## config.mk

```make
export PLATFORM = ihp-sg13g2
export DESIGN_NAME = my_gpio
export DESIGN_NICKNAME = d
export VERILOG_FILES = /design/src/rtl/my_gpio.sv
export SDC_FILE = /design/constraint.sdc
export NUM_CORES = 1
export LEC_CHECK = 0
export ABC_AREA = 1
export BUFFER_PORTS_ARGS = -buffer_cell sg13g2_buf_2
export CAP_MARGIN = 0
export CORE_MARGIN = 35
export CORE_UTILIZATION = 37
export CTS_BUF_LIST = sg13g2_buf_4 sg13g2_buf_8
export CTS_CLUSTER_SIZE = 7
export DETAILED_ROUTE_END_ITERATION = 8
export PLACE_DENSITY_LB_ADDON = 0.15
export SYNTH_ARGS = -nofsm -noshare
export SYNTH_HDL_FRONTEND = slang
export SYNTH_SLANG_ARGS = --single-unit
```

## constraint.sdc

```tcl
create_clock -name clk -period 0.8 [get_ports clk]
set_input_delay 0.04 -clock clk [delete_from_list [all_inputs] [get_ports clk]]
set_output_delay 0.04 -clock clk [all_outputs]
set_load 0.01 [all_outputs]
```

## src/rtl/my_gpio.sv

```systemverilog
// my_gpio: memory-mapped output port with DATA/SET/CLR/TGL aliases.
module my_gpio #(
  parameter logic [31:0]      BASE_ADDR = 32'h0000_0030,
  parameter int               WIDTH     = 8,
  parameter logic [WIDTH-1:0] RST_VAL   = '0
) (
  input  logic             clk,
  input  logic             rst,
  input  logic [31:0]      addr,
  input  logic [31:0]      wdata,
  input  logic             we,
  output logic [31:0]      rdata,
  output logic [WIDTH-1:0] gpio_out
);
  logic [WIDTH-1:0] r_latch;
  logic [WIDTH-1:0] w_wd;
  logic [WIDTH-1:0] w_next;
  logic             w_sel_data;
  logic             w_sel_set;
  logic             w_sel_clr;
  logic             w_sel_tgl;
  assign w_wd       = wdata[WIDTH-1:0];
  assign w_sel_data = addr == BASE_ADDR;
  assign w_sel_set  = addr == BASE_ADDR + 32'h4;
  assign w_sel_clr  = addr == BASE_ADDR + 32'h8;
  assign w_sel_tgl  = addr == BASE_ADDR + 32'hC;
  // unmapped addresses fall through to the current value, so a stray write is a no-op
  always_comb begin
    w_next = w_sel_data ? w_wd :
             w_sel_set  ? (r_latch | w_wd) :
             w_sel_clr  ? (r_latch & ~w_wd) :
             w_sel_tgl  ? (r_latch ^ w_wd) : r_latch;
  end
  always_ff @(posedge clk or posedge rst) begin
    if (rst) r_latch <= RST_VAL;
    else if (we) r_latch <= w_next;
  end
  assign rdata    = w_sel_data ? 32'(r_latch) : 32'h0;
  assign gpio_out = r_latch;
  generate
    if (WIDTH < 32) begin : g_pad
      logic w_unused;
      assign w_unused = ^wdata[31:WIDTH];
    end
  endgenerate
endmodule

```

## ihp-sg13g2_excerpts/config.mk

```make
# Some lines of ihp-sg13g2/config.mk
# A value set with ?= is a default, which the design's own settings replace.
export DONT_USE_CELLS += \
sg13g2_lgcp_1 \
sg13g2_sighold \
sg13g2_slgcp_1 \
sg13g2_dfrbp_2
export IO_PLACER_V ?= Metal2
export IO_PLACER_H ?= Metal3
export CORE_MARGIN ?= 17.5
export PLACE_DENSITY ?= 0.65
export MIN_ROUTING_LAYER    ?= Metal2
export MAX_ROUTING_LAYER    ?= Metal5
```

## ihp-sg13g2_excerpts/tech.lef

```lef
# Some lines of ihp-sg13g2/lef/sg13g2_tech.lef
LAYER Metal2
  TYPE ROUTING ;
  DIRECTION VERTICAL ;
  PITCH 0.48 ;
  WIDTH 0.20 ;
END Metal2
LAYER Metal3
  TYPE ROUTING ;
  DIRECTION HORIZONTAL ;
  PITCH 0.42 ;
  WIDTH 0.20 ;
END Metal3
LAYER Metal4
  TYPE ROUTING ;
  DIRECTION VERTICAL ;
  PITCH 0.48 ;
  WIDTH 0.20 ;
END Metal4
LAYER Metal5
  TYPE ROUTING ;
  DIRECTION HORIZONTAL ;
  PITCH 0.42 ;
  WIDTH 0.20 ;
END Metal5
# Some lines of ihp-sg13g2/lef/sg13g2_stdcell.lef
SITE CoreSite
  CLASS CORE ;
  SIZE 0.48 BY 3.78 ;
END CoreSite
```

## ihp-sg13g2_excerpts/setRC.tcl

```tcl
# Some lines of ihp-sg13g2/setRC.tcl
# kohm/um and pF/um, for estimates until the routed wires are extracted.
set_layer_rc -layer Metal2 -resistance 2.53519E-03 -capacitance 1.69121E-04
set_layer_rc -layer Metal3 -resistance 1.54329E-03 -capacitance 1.82832E-04
set_layer_rc -layer Metal4 -resistance 6.31424E-04 -capacitance 1.66454E-04
set_layer_rc -layer Metal5 -resistance 6.84051E-04 -capacitance 8.57431E-05
set_wire_rc -signal -resistance 2.07259E-03 -capacitance 1.73072E-04
set_wire_rc -clock -resistance 2.48603E-03 -capacitance 1.44812E-04
```

## ihp-sg13g2_excerpts/cells.lib

```liberty
/* An excerpt, not the whole library; the values are those that the flow read. It holds, for a
   selection of cell families, the type with the most total area after synthesis of the first run.
   It also covers part of the worst setup path after layout of the first run. Some of that path's
   arcs have their delay table, with only the index points near the path's slews and loads. The
   other tables are samples, cut to their first index points. Other cells, attributes and tables are
   omitted. */
/* ihp-sg13g2/lib/sg13g2_stdcell_typ_1p20V_25C.lib */
library (sg13g2_stdcell_typ_1p20V_25C) {
  delay_model : table_lookup;
  capacitive_load_unit (1,pf);
  leakage_power_unit : "1pW";
  time_unit : "1ns";
  voltage_unit : "1V";
  nom_temperature : 25;
  nom_voltage : 1.2;
  operating_conditions (sg13g2_stdcell_typ_1p20V_25C) {
    process : 1;
    temperature : 25;
    voltage : 1.2;
  }
  power_lut_template (POWER_7x7ds1) {
    variable_1 : input_transition_time;
    variable_2 : total_output_net_capacitance;
  }
  lu_table_template (TIMING_DELAY_7x7ds1) {
    variable_1 : input_net_transition;
    variable_2 : total_output_net_capacitance;
  }
  power_lut_template (passive_POWER_7x1ds1) {
    variable_1 : input_transition_time;
  }
  cell (sg13g2_buf_1) {
    area : 7.2576;
    cell_leakage_power : 110.317;
    pin (X) {
      direction : "output";
      function : "A";
      max_capacitance : 0.3;
      timing () {
        related_pin : "A";
        timing_sense : positive_unate;
        timing_type : combinational;
        cell_fall (TIMING_DELAY_7x7ds1) {
          index_1 ("0.0966, 0.174");
          index_2 ("0.001, 0.0234");
          values ( \
            "0.0854813, 0.142136", \
            "0.105421, 0.163464" \
          );
        }
      }
    }
    pin (A) {
      direction : "input";
      capacitance : 0.00226339;
    }
  }
  cell (sg13g2_buf_2) {
    area : 9.072;
    pin (X) {
      direction : "output";
      function : "A";
      max_capacitance : 0.6;
      timing () {
        related_pin : "A";
        timing_sense : positive_unate;
        timing_type : combinational;
        cell_fall (TIMING_DELAY_7x7ds1) {
          index_1 ("0.0186, 0.0966");
          index_2 ("0.001, 0.0468");
          values ( \
            "0.0610477, 0.122568", \
            "0.0973287, 0.160149" \
          );
        }
      }
    }
    pin (A) {
      direction : "input";
      capacitance : 0.00261926;
    }
  }
  cell (sg13g2_dfrbpq_1) {
    area : 48.9888;
    cell_leakage_power : 510.516;
    pin (Q) {
      direction : "output";
      function : "IQ";
      max_capacitance : 0.3;
    }
    pin (CLK) {
      direction : "input";
      capacitance : 0.00276968;
      internal_power () {
        rise_power (passive_POWER_7x1ds1) {
          index_1 ("0.0186, 0.0966");
          values ( \
            "0.0110468, 0.0106605" \
          );
        }
      }
    }
    pin (D) {
      direction : "input";
      capacitance : 0.00141962;
    }
    pin (RESET_B) {
      direction : "input";
      capacitance : 0.00508666;
    }
    ff (IQ,IQN) {
      clear : "RESET_B'";
      clocked_on : "CLK";
      next_state : "D";
    }
  }
  cell (sg13g2_inv_1) {
    area : 5.4432;
    cell_leakage_power : 63.0032;
    pin (Y) {
      direction : "output";
      function : "!(A)";
      max_capacitance : 0.3;
      timing () {
        related_pin : "A";
        timing_sense : negative_unate;
        timing_type : combinational;
        cell_fall (TIMING_DELAY_7x7ds1) {
          index_1 ("0.0186, 0.0966");
          index_2 ("0.001, 0.0234");
          values ( \
            "0.0198838, 0.0721482", \
            "0.0396842, 0.11785" \
          );
        }
      }
    }
    pin (A) {
      direction : "input";
      capacitance : 0.00286745;
    }
  }
  cell (sg13g2_nand2_1) {
    area : 7.2576;
    cell_leakage_power : 81.2456;
    pin (Y) {
      direction : "output";
      function : "!(A*B)";
      max_capacitance : 0.3;
      internal_power () {
        related_pin : "B";
        rise_power (POWER_7x7ds1) {
          index_1 ("0.0186, 0.0966");
          index_2 ("0.001, 0.0234, 0.039");
          values ( \
            "0.00191815, 0.00206323, 0.00203896", \
            "0.00176814, 0.00192937, 0.00193448" \
          );
        }
      }
    }
    pin (A) {
      direction : "input";
      capacitance : 0.00288593;
    }
    pin (B) {
      direction : "input";
      capacitance : 0.00297812;
    }
  }
  cell (sg13g2_nand2_2) {
    area : 10.8864;
    pin (Y) {
      direction : "output";
      function : "!(A*B)";
      max_capacitance : 0.6;
      timing () {
        related_pin : "B";
        timing_sense : negative_unate;
        timing_type : combinational;
        cell_fall (TIMING_DELAY_7x7ds1) {
          index_1 ("0.0186, 0.0966");
          index_2 ("0.001, 0.0468");
          values ( \
            "0.0335398, 0.133185", \
            "0.0573555, 0.170153" \
          );
        }
      }
    }
    pin (A) {
      direction : "input";
      capacitance : 0.00559162;
    }
    pin (B) {
      direction : "input";
      capacitance : 0.00571313;
    }
  }
  cell (sg13g2_nor2_2) {
    area : 10.8864;
    cell_leakage_power : 165.861;
    pin (Y) {
      direction : "output";
      function : "!(A+B)";
      max_capacitance : 0.3;
      timing () {
        related_pin : "A";
        timing_sense : negative_unate;
        timing_type : combinational;
        cell_rise (TIMING_DELAY_7x7ds1) {
          index_1 ("0.0186, 0.0966");
          index_2 ("0.001, 0.0234");
          values ( \
            "0.0393946, 0.106203", \
            "0.0627281, 0.136898" \
          );
        }
      }
    }
    pin (A) {
      direction : "input";
      capacitance : 0.00580332;
    }
    pin (B) {
      direction : "input";
      capacitance : 0.00560432;
    }
  }
}
```

After elaboration in Yosys (flattened, before gate mapping):

Cells that the tools add are included.

* memory bits (read-only): 0
* bits in writable memories: 0
* output and inout bits: 40
* memories: 0
* bits in latches: 0
* flip-flop bits (word level): 8
* bits of input ports: 67
* logic and storage cells: 16

* eq/ne operators: 4
* magnitude comparators: 0
* divide/modulo/power cells: 0
* $mul: 0
* bitwise operators: 4
* shift operators: 0
* add/subtract/negate cells: 0
* mux-type cells: 5
* reductions and logical operators: 2

Operators with widths (count)
* $eq A32 B6 Y1 const B: 4
* $mux W8: 5
* $and A8 B8 Y8: 1
* $not A8 Y8: 1
* $or A8 B8 Y8: 1
* $xor A8 B8 Y8: 1
* $reduce_bool A4 Y1: 1
* $reduce_and A2 Y1: 1

Logic depth before layout (Yosys ltp):

Gate-level depths: netlist of the first run.

* word-level depth: 5
* mapped depth: 10
* mapped depth without buffers: 10

Worst setup path after synthesis of the first run:

Ideal clock, no wire load.

* path kind: input to register
* from: input port addr[0]
* to: register r_latch[0], in the netlist gpio_out[0]
* buffers on the path: 0
* arrival: 630 ps
* required time: 684 ps
* path slack: 54 ps
* stages: 9
* setup time: 116 ps
* cell sequence: nor2_2 > nand2_2 > nor2_2 > nand2_2 > nor2_2 > nand2_2 > nor2_1 > nand2_1 > nand2_1

* word-level cells in the longest chain between the ends: 4
* elaborated cells between the ends (all ways): 9
* classes of those cells: eq/ne (4); mux (3); reduce/logical (2)

Ends and longest elaborated chain
* from (decl): RTL line 9 `input logic [31:0] addr,`
* $eq A32 B6 Y1: RTL line 25 `assign w_sel_clr = addr == BASE_ADDR + 32'h8;`
* $mux W8: RTL line 31 `w_sel_clr ? (r_latch & ~w_wd) :`
* $mux W8: RTL line 30 `w_sel_set ? (r_latch | w_wd) :`
* $mux W8: RTL line 29 `w_next = w_sel_data ? w_wd :`
* to (signal assigned): RTL line 36 `else if (we) r_latch <= w_next;`
* to (decl): RTL line 15 `logic [WIDTH-1:0] r_latch;`

Several ways; a longest one is shown, not always the timed one.
A chain may end at the register's enable or synchronous reset.

Worst setup path after layout of the first run:

* from: input port addr[27]
* to: register r_latch[7], in the netlist gpio_out[7]

The elaborated chain is that of the path after synthesis.

The excerpt's cells in the synthesized netlist of the first run:

Instances and area
* nand2_1: count 67, total area 486.3 µm²
* dfrbpq_1: count 8, total area 391.9 µm²
* nor2_2: count 18, total area 196.0 µm²
* inv_1: count 34, total area 185.1 µm²
* buf_1: count 24, total area 174.2 µm²
* nand2_2: count 13, total area 141.5 µm²
* other types (4): count 27, total area 212.3 µm²
* total: count 191, total area 1787.2 µm²

Slew, load and delay along the final worst setup path of the first run:

With extracted wires. A load is pins plus wire; the timer also models wire resistance, so a delay can differ from the table's value at that load.

* path kind: input to register
* input arrival: 0.0400 ns

Arc by arc
* buf_2: pins A -> X, edge in and out fall -> fall, wire delay to the input 0.0001 ns, input slew 0.0001 ns, output load 0.0064 pF, arc delay 0.0597 ns
* nor2_2: pins A -> Y, edge in and out fall -> rise, wire delay to the input 0.0001 ns, input slew 0.0224 ns, output load 0.0114 pF, arc delay 0.0717 ns
* buf_1: pins A -> X, edge in and out rise -> rise, wire delay to the input 0.0000 ns, input slew 0.0627 ns, output load 0.0064 pF, arc delay 0.0843 ns
* inv_1: pins A -> Y, edge in and out rise -> fall, wire delay to the input 0.0001 ns, input slew 0.0363 ns, output load 0.0047 pF, arc delay 0.0339 ns
* nor2_1: pins B -> Y, edge in and out fall -> rise, wire delay to the input 0.0000 ns, input slew 0.0234 ns, output load 0.0055 pF, arc delay 0.0636 ns
* nand2_1: pins A -> Y, edge in and out rise -> fall, wire delay to the input 0.0000 ns, input slew 0.0639 ns, output load 0.0064 pF, arc delay 0.0685 ns
* nor2_2: pins A -> Y, edge in and out fall -> rise, wire delay to the input 0.0000 ns, input slew 0.0538 ns, output load 0.0148 pF, arc delay 0.0930 ns
* nand2_2: pins B -> Y, edge in and out rise -> fall, wire delay to the input 0.0002 ns, input slew 0.0780 ns, output load 0.0308 pF, arc delay 0.1228 ns
* buf_1: pins A -> X, edge in and out fall -> fall, wire delay to the input 0.0004 ns, input slew 0.1048 ns, output load 0.0041 pF, arc delay 0.0954 ns
* nand2_1: pins A -> Y, edge in and out fall -> rise, wire delay to the input 0.0000 ns, input slew 0.0254 ns, output load 0.0048 pF, arc delay 0.0359 ns
* nand2_1: pins A -> Y, edge in and out rise -> fall, wire delay to the input 0.0000 ns, input slew 0.0349 ns, output load 0.0075 pF, arc delay 0.0634 ns
* nand2_1: pins A -> Y, edge in and out fall -> rise, wire delay to the input 0.0001 ns, input slew 0.0552 ns, output load 0.0033 pF, arc delay 0.0401 ns
* nand2_1: pins A -> Y, edge in and out rise -> fall, wire delay to the input 0.0000 ns, input slew 0.0313 ns, output load 0.0027 pF, arc delay 0.0413 ns

* arrival: 0.9146 ns
* required time: 0.8476 ns
* path slack: -0.0669 ns

==> reports/summary.txt, run 1 <==
Status - finished with violations
Failing checks - negative setup slack
Routed Antenna Nets - 0
Pre-antenna DRT Iters - 4
Crit path max-delay family - simple AND/OR/NAND/NOR gates
DPL Wire Length - 5.40 mm
Max cap viols - 0
CTS tree - built
Peak supply drop - 3110 µV
Share of cells above drive strength 1 - 0.546
Ant. Diodes - 0
Synth Warn # - 1
Setup violators final - 16
Max-slew headroom - 0.909
R2R depth - 5
Clock sink total - 8
Min-delay worst type - in -> reg
Syn-to-layout area delta - 65.3%
Syn Inst Count - 191
CTS Buf Count - 3
Tcrit/Tclk final - 1.08
Vias in the first global route - 1124
Post-synth cell types - 10
WL final - 6.61 mm
Crit path to - gpio_out[7]$_DFFE_PP0P_
Register-to-Register Setup Slack - 0.24 ns
Grt Metal3 use - 0.0732
Starting density of the core - 0.402
Io pins - 107
Clock-pin slew on the worst setup and hold paths - 0.03 ns
Top-count cell post-synth - nand2_1
Total gr overflow - 0
Wire length per cell - 24.4 µm
FP Rows - 17
H-tree depth - 1
RSZ-0062 raised after global routing - true
Critical Path End Type - flop
DRC Markers - 0
Root cell of the clock tree - buf_4
Synth top area share - 0.272
Clk buf depth - 2
Die area - 19500 µm²
P_leak - 111 nW
Largest net degree at the start of global routing - 9
Register area share after synthesis - 0.219
Worst EP arrival - 0.91 ns
First-pass GRT wire length - 8.45 mm
Total Nets Final - 340
Crit-path slowest cell - nand2_2
Most frequent cells after synthesis - nand2_1, inv_1, buf_1, nor2_1, nor2_2
Worst r2r src - gpio_out[4]$_DFFE_PP0P_
Synth area leader - nand2_1
Tot GR Track Use - 0.0407
Die X - 140 µm
Clock latency on the worst-skew pair - 0.16 ns
Post-synth top flop - dfrbpq_1
Path length in cells of the critical path - 13
Dpl cells - 254
Post-Synthesis Cell Area - 1790 µm²
Worst EP required - 0.85 ns
Worst setup SP type - primary input
Post-route insts no fill - 271
Critical-path cell list - buf_2, nor2_2, buf_1, inv_1, nor2_1, nand2_1, nor2_2, nand2_2, buf_1, nand2_1, nand2_1, nand2_1, nand2_1
N_taps - 0
DRT iter0 DRCs - 45
Max stage delay on crit path - 0.12 ns
Top cells by area, synth - nand2_1, dfrbpq_1, nor2_2
Worst Path Max Fanout - 4
Slew Limit Fails - 0
Mapped Avg Cell Area - 9.36 µm²
Worst r2r dst - gpio_out[4]$_DFFE_PP0P_
Initial antenna violation count - 0
Most frequent CP cell - nand2_1
Max reg flops - 8
Post-route minimum period - 0.867 ns
Layer with the highest usage - Metal2
Fmax - 1.15 GHz
RD Place Congestion - 0.539
Metal4 usage - 0
Worst Setup SP - addr[27]
CP Buf/Inv Count - 4
Metal2 usage - 0.0909
Core Region - 4440 µm²
Pwr Density - 335 nW/µm²
Via count - 1141
Synth Register Bits - 8
Max-fanout violation count - 0
Worst-Margin Slew - 0.229 ns
Final hold viol count - 0
WS Path Type - in -> reg
Buffers on Ports - 58
Post-Route Skew - 0 ns
Die height - 140 µm
DP Worst Slack - -0.148 ns
DR vias/cell - 4.21
Worst Slack Setup Final - -0.0669 ns
==> cell families after synthesis <==
kind of cell           share of synthesized area
other                                    0.00406
flip-flops                                 0.219
AND/OR/NAND/NOR                            0.576
buffers and inverters                      0.201
==> per-stage QoR <==
stage	total power, mW	hold WS, ns	cell area (µm²)	setup TNS, ns	util
after floorplan	0.642	0.214	1950	0	-
after global placement	0.702	0.289	2380	-1.38	0.536
after detailed placement	0.704	0.293	2380	-1.37	0.536
after CTS	0.938	0.117	2510	-0.183	0.566
after global routing	1.03	0.148	2950	-1.46	0.665
final	0.988	0.137	2950	-0.453	0.665
==> worst min-delay path, cell delays in order <==
cell	delay, ns
buf_2	0.06
inv_1	0.05
nor2_1	0.04
nand2_1	0.04
nand2_1	0.04
==> repair_timing <==
action,in CTS,in global routing
hold buffers,0,0
setup endpoints to repair,8,16
setup buffers,1,14
gates resized for setup,10,55
pin swaps,4,23
==> how the worst min path moves through the flow <==
| stage | start | endpoint | slack (ns) | cells past startpoint |
|---|---|---|---|---|
| floorplan | wdata[0] | gpio_out[0]$_DFFE_PP0P_ | 0.21 | 4 |
| global placement | wdata[1] | gpio_out[1]$_DFFE_PP0P_ | 0.29 | 5 |
| detailed placement | gpio_out[5]$_DFFE_PP0P_ | gpio_out[5]$_DFFE_PP0P_ | 0.29 | 2 |
| CTS | wdata[1] | gpio_out[1]$_DFFE_PP0P_ | 0.12 | 5 |
| global route | wdata[1] | gpio_out[1]$_DFFE_PP0P_ | 0.15 | 5 |
| finish | wdata[6] | gpio_out[6]$_DFFE_PP0P_ | 0.14 | 5 |
==> metal layers <==
metal	wire length, µm	vias to the layer above
Metal2	3530	472
Metal4	15	0
Metal5	0	-
Metal3	3060	6
Metal1	-	663
==> power by group <==
part           switching, mW  internal, mW  total [mW]
Clock                 0.0841         0.137       0.221
Sequential     0.00000000684         0.540       0.540
Combinational          0.104         0.123       0.227
==> placed cells by master (no fill, tap or decap), drive strengths merged <==
| master | instances |
|---|---|
| nor3 | 1 |
| nor2 | 42 |
| tielo | 24 |
| buf | 81 |
| nand2b | 1 |
| nand2 | 80 |
| inv | 34 |
| dfrbpq | 8 |
==> area by class of cell <==
class	count	area (µm²)
fillers	254	1490
multi-input cells	124	1190
repair buffers	78	967
flip-flops and latches	8	392
inverters	34	189
tie cells	24	174
clock buffers	3	43.5
No activity file was read; power rests on OpenSTA's default activity.
==> run 2, diff against run 1 <==
CORE_UTILIZATION = 36   (was 37)
CTS_BUF_LIST = sg13g2_buf_4 sg13g2_buf_8 sg13g2_buf_16   (was sg13g2_buf_4 sg13g2_buf_8)
==> reports/summary.txt, run 2 (same netlist as run 1, synthesis figures left out) <==
P_leak - 119 nW
Most frequent cells in the layout - buf_2, nand2_2, inv_1, nor2_2, nand2_1
Critical Path End Type - flop
Tcrit/Tclk final - 0.997
First-pass GRT wire length - 8.50 mm
Hold path endpoint - gpio_out[2]$_DFFE_PP0P_
Die area - 19700 µm²
RSZ-0062 raised after global routing - true
Max stage delay on crit path - 0.11 ns
DPL Wire Length - 5.39 mm
Critical-path cell list - buf_16, nor2_2, nand2_2, nor2_2, buf_1, inv_2, nor2_2, nand2_2, buf_8, nand2_2, nand2_2, nand2_2, nand2_2
Pre-antenna DRT Iters - 3
WL final - 6.47 mm
Largest net degree at the start of global routing - 9
Routed Antenna Nets - 0
Vias in the first global route - 1160
Worst Path Max Fanout - 5
CP Buf/Inv Count - 4
Total Nets Final - 338
Setup violators final - 0
Worst Hold Launch - wdata[2]
Pwr Density - 336 nW/µm²
Core Region - 4500 µm²
Syn-to-layout area delta - 60.6%
Worst Slack Setup Final - 0.00250 ns
DP Worst Slack - -0.121 ns
Crit-path slowest cell - buf_8
Final Util - 0.637
Max cap viols - 0
Most frequent CP cell - nand2_2
RD Place Congestion - 0.550
Tot GR Track Use - 0.0411
Worst EP required - 0.85 ns
Die height - 140 µm
H-tree depth - 1
Setup_tns - 0 ns
Clk buf depth - 2
Die X - 140 µm
Clock-pin slew on the worst setup and hold paths - 0.03 ns
Wire length per cell - 24.0 µm
Routed wl Metal3 - 3.11 mm
Clock sink total - 8
DRT iter0 DRCs - 36
Max-fanout violation count - 0
Metal2 wire length - 3.31 mm
Max-slew headroom - 0.913
Worst setup SP type - primary input
CTS Buf Count - 3
Worst EP arrival - 0.85 ns
Initial antenna violation count - 0
Dpl cell area - 2390 µm²
Worst-Margin Slew - 0.219 ns
Total gr overflow - 0
CTS tree - built
Commonest non-fill, non-tap cell in the layout - buf_2
Routed wl Metal4 - 41 µm
Finished layout cell area - 2870 µm²
FP Rows - 17
Register-to-Register Setup Slack - 0.25 ns
Buffers on Ports - 58
Via count - 1110
Crit path max-delay family - simple AND/OR/NAND/NOR gates
N_taps - 0
Slew Limit Fails - 0
Clock latency on the worst-skew pair - 0.16 ns
Root cell of the clock tree - buf_4
Max reg flops - 8
Post-Route Skew - 0 ns
Io pins - 107
WS Path Type - in -> reg
Peak supply drop - 4340 µV
Worst r2r dst - gpio_out[4]$_DFFE_PP0P_
DRC Markers - 0
Final hold viol count - 0
DR vias/cell - 4.13
Worst r2r src - gpio_out[4]$_DFFE_PP0P_
CTS Hold Bufs - 0
R2R depth - 5
Fmax - 1.25 GHz
Starting density of the core - 0.397
Hold-critical path depth - 5
Min-delay worst type - in -> reg
Status - complete, no violations
Ant. Diodes - 0
Post-route minimum period - 0.797 ns
Share of cells above drive strength 1 - 0.576
==> run 2: cell count changes in the layout (fill, tap and decap cells not counted), sizes merged <==
cell,before,now
buf,81,79
==> run 2: layer usage <==
metal / global-route usage / vias to the layer above / part of all wire
Metal1: - / 659 / -
Metal2: 0.0882 / 445 / 0.51
Metal3: 0.0770 / 6 / 0.48
Metal4: 0 / 0 / 0.0063
Metal5: 0 / - / 0
==> run 2: area by class of cell <==
cell class	count	area, µm²
fillers	264	1630
multi-input cells	124	1210
repair buffers	76	867
flip-flops and latches	8	392
inverters	34	187
tie cells	24	174
clock buffers	3	43.5
==> run 2: report_power, final <==
part	internal [mW]	switching [mW]	total, mW
registers	0.540	0.00000000650	0.540
logic	0.102	0.100	0.202
clock network	0.137	0.0851	0.222
==> run 2: timing repair <==
item / in CTS / in global routing
gates cloned: 0 / 0
setup endpoints to repair: 8 / 16
pin swaps: 3 / 29
hold endpoints to repair: 0 / 0
gates resized for setup: 0 / 61
setup buffers: 2 / 10
==> run 2: worst reg2reg max path, stage by stage (launching register included) <==
cell and delay [ns]:
dfrbpq_1 0.19, inv_1 0.07, nand2_2 0.07, nand2_2 0.04, nand2_2 0.05, nand2_2 0.03
==> run 2: how the worst max path moves through the flow <==
stage,depth (start not counted),endpoint,slack [ns],start
detailed placement,10,gpio_out[0]$_DFFE_PP0P_,-0.12,addr[18]
global placement,11,gpio_out[6]$_DFFE_PP0P_,-0.11,addr[0]
global route,13,gpio_out[4]$_DFFE_PP0P_,-0.06,addr[18]
finish,13,gpio_out[4]$_DFFE_PP0P_,0.003,addr[18]
CTS,10,rdata[7],0.0008,addr[29]
floorplan,9,gpio_out[0]$_DFFE_PP0P_,0.05,addr[0]
==> run 2: metrics by stage <==
stage	hold WS, ns	power [mW]	instances
final	0.117	0.964	269
after global routing	0.126	1.01	269
after CTS	0.120	0.926	260
after detailed placement	0.291	0.705	255
after global placement	0.291	0.703	255
after floorplan	0.214	0.642	214
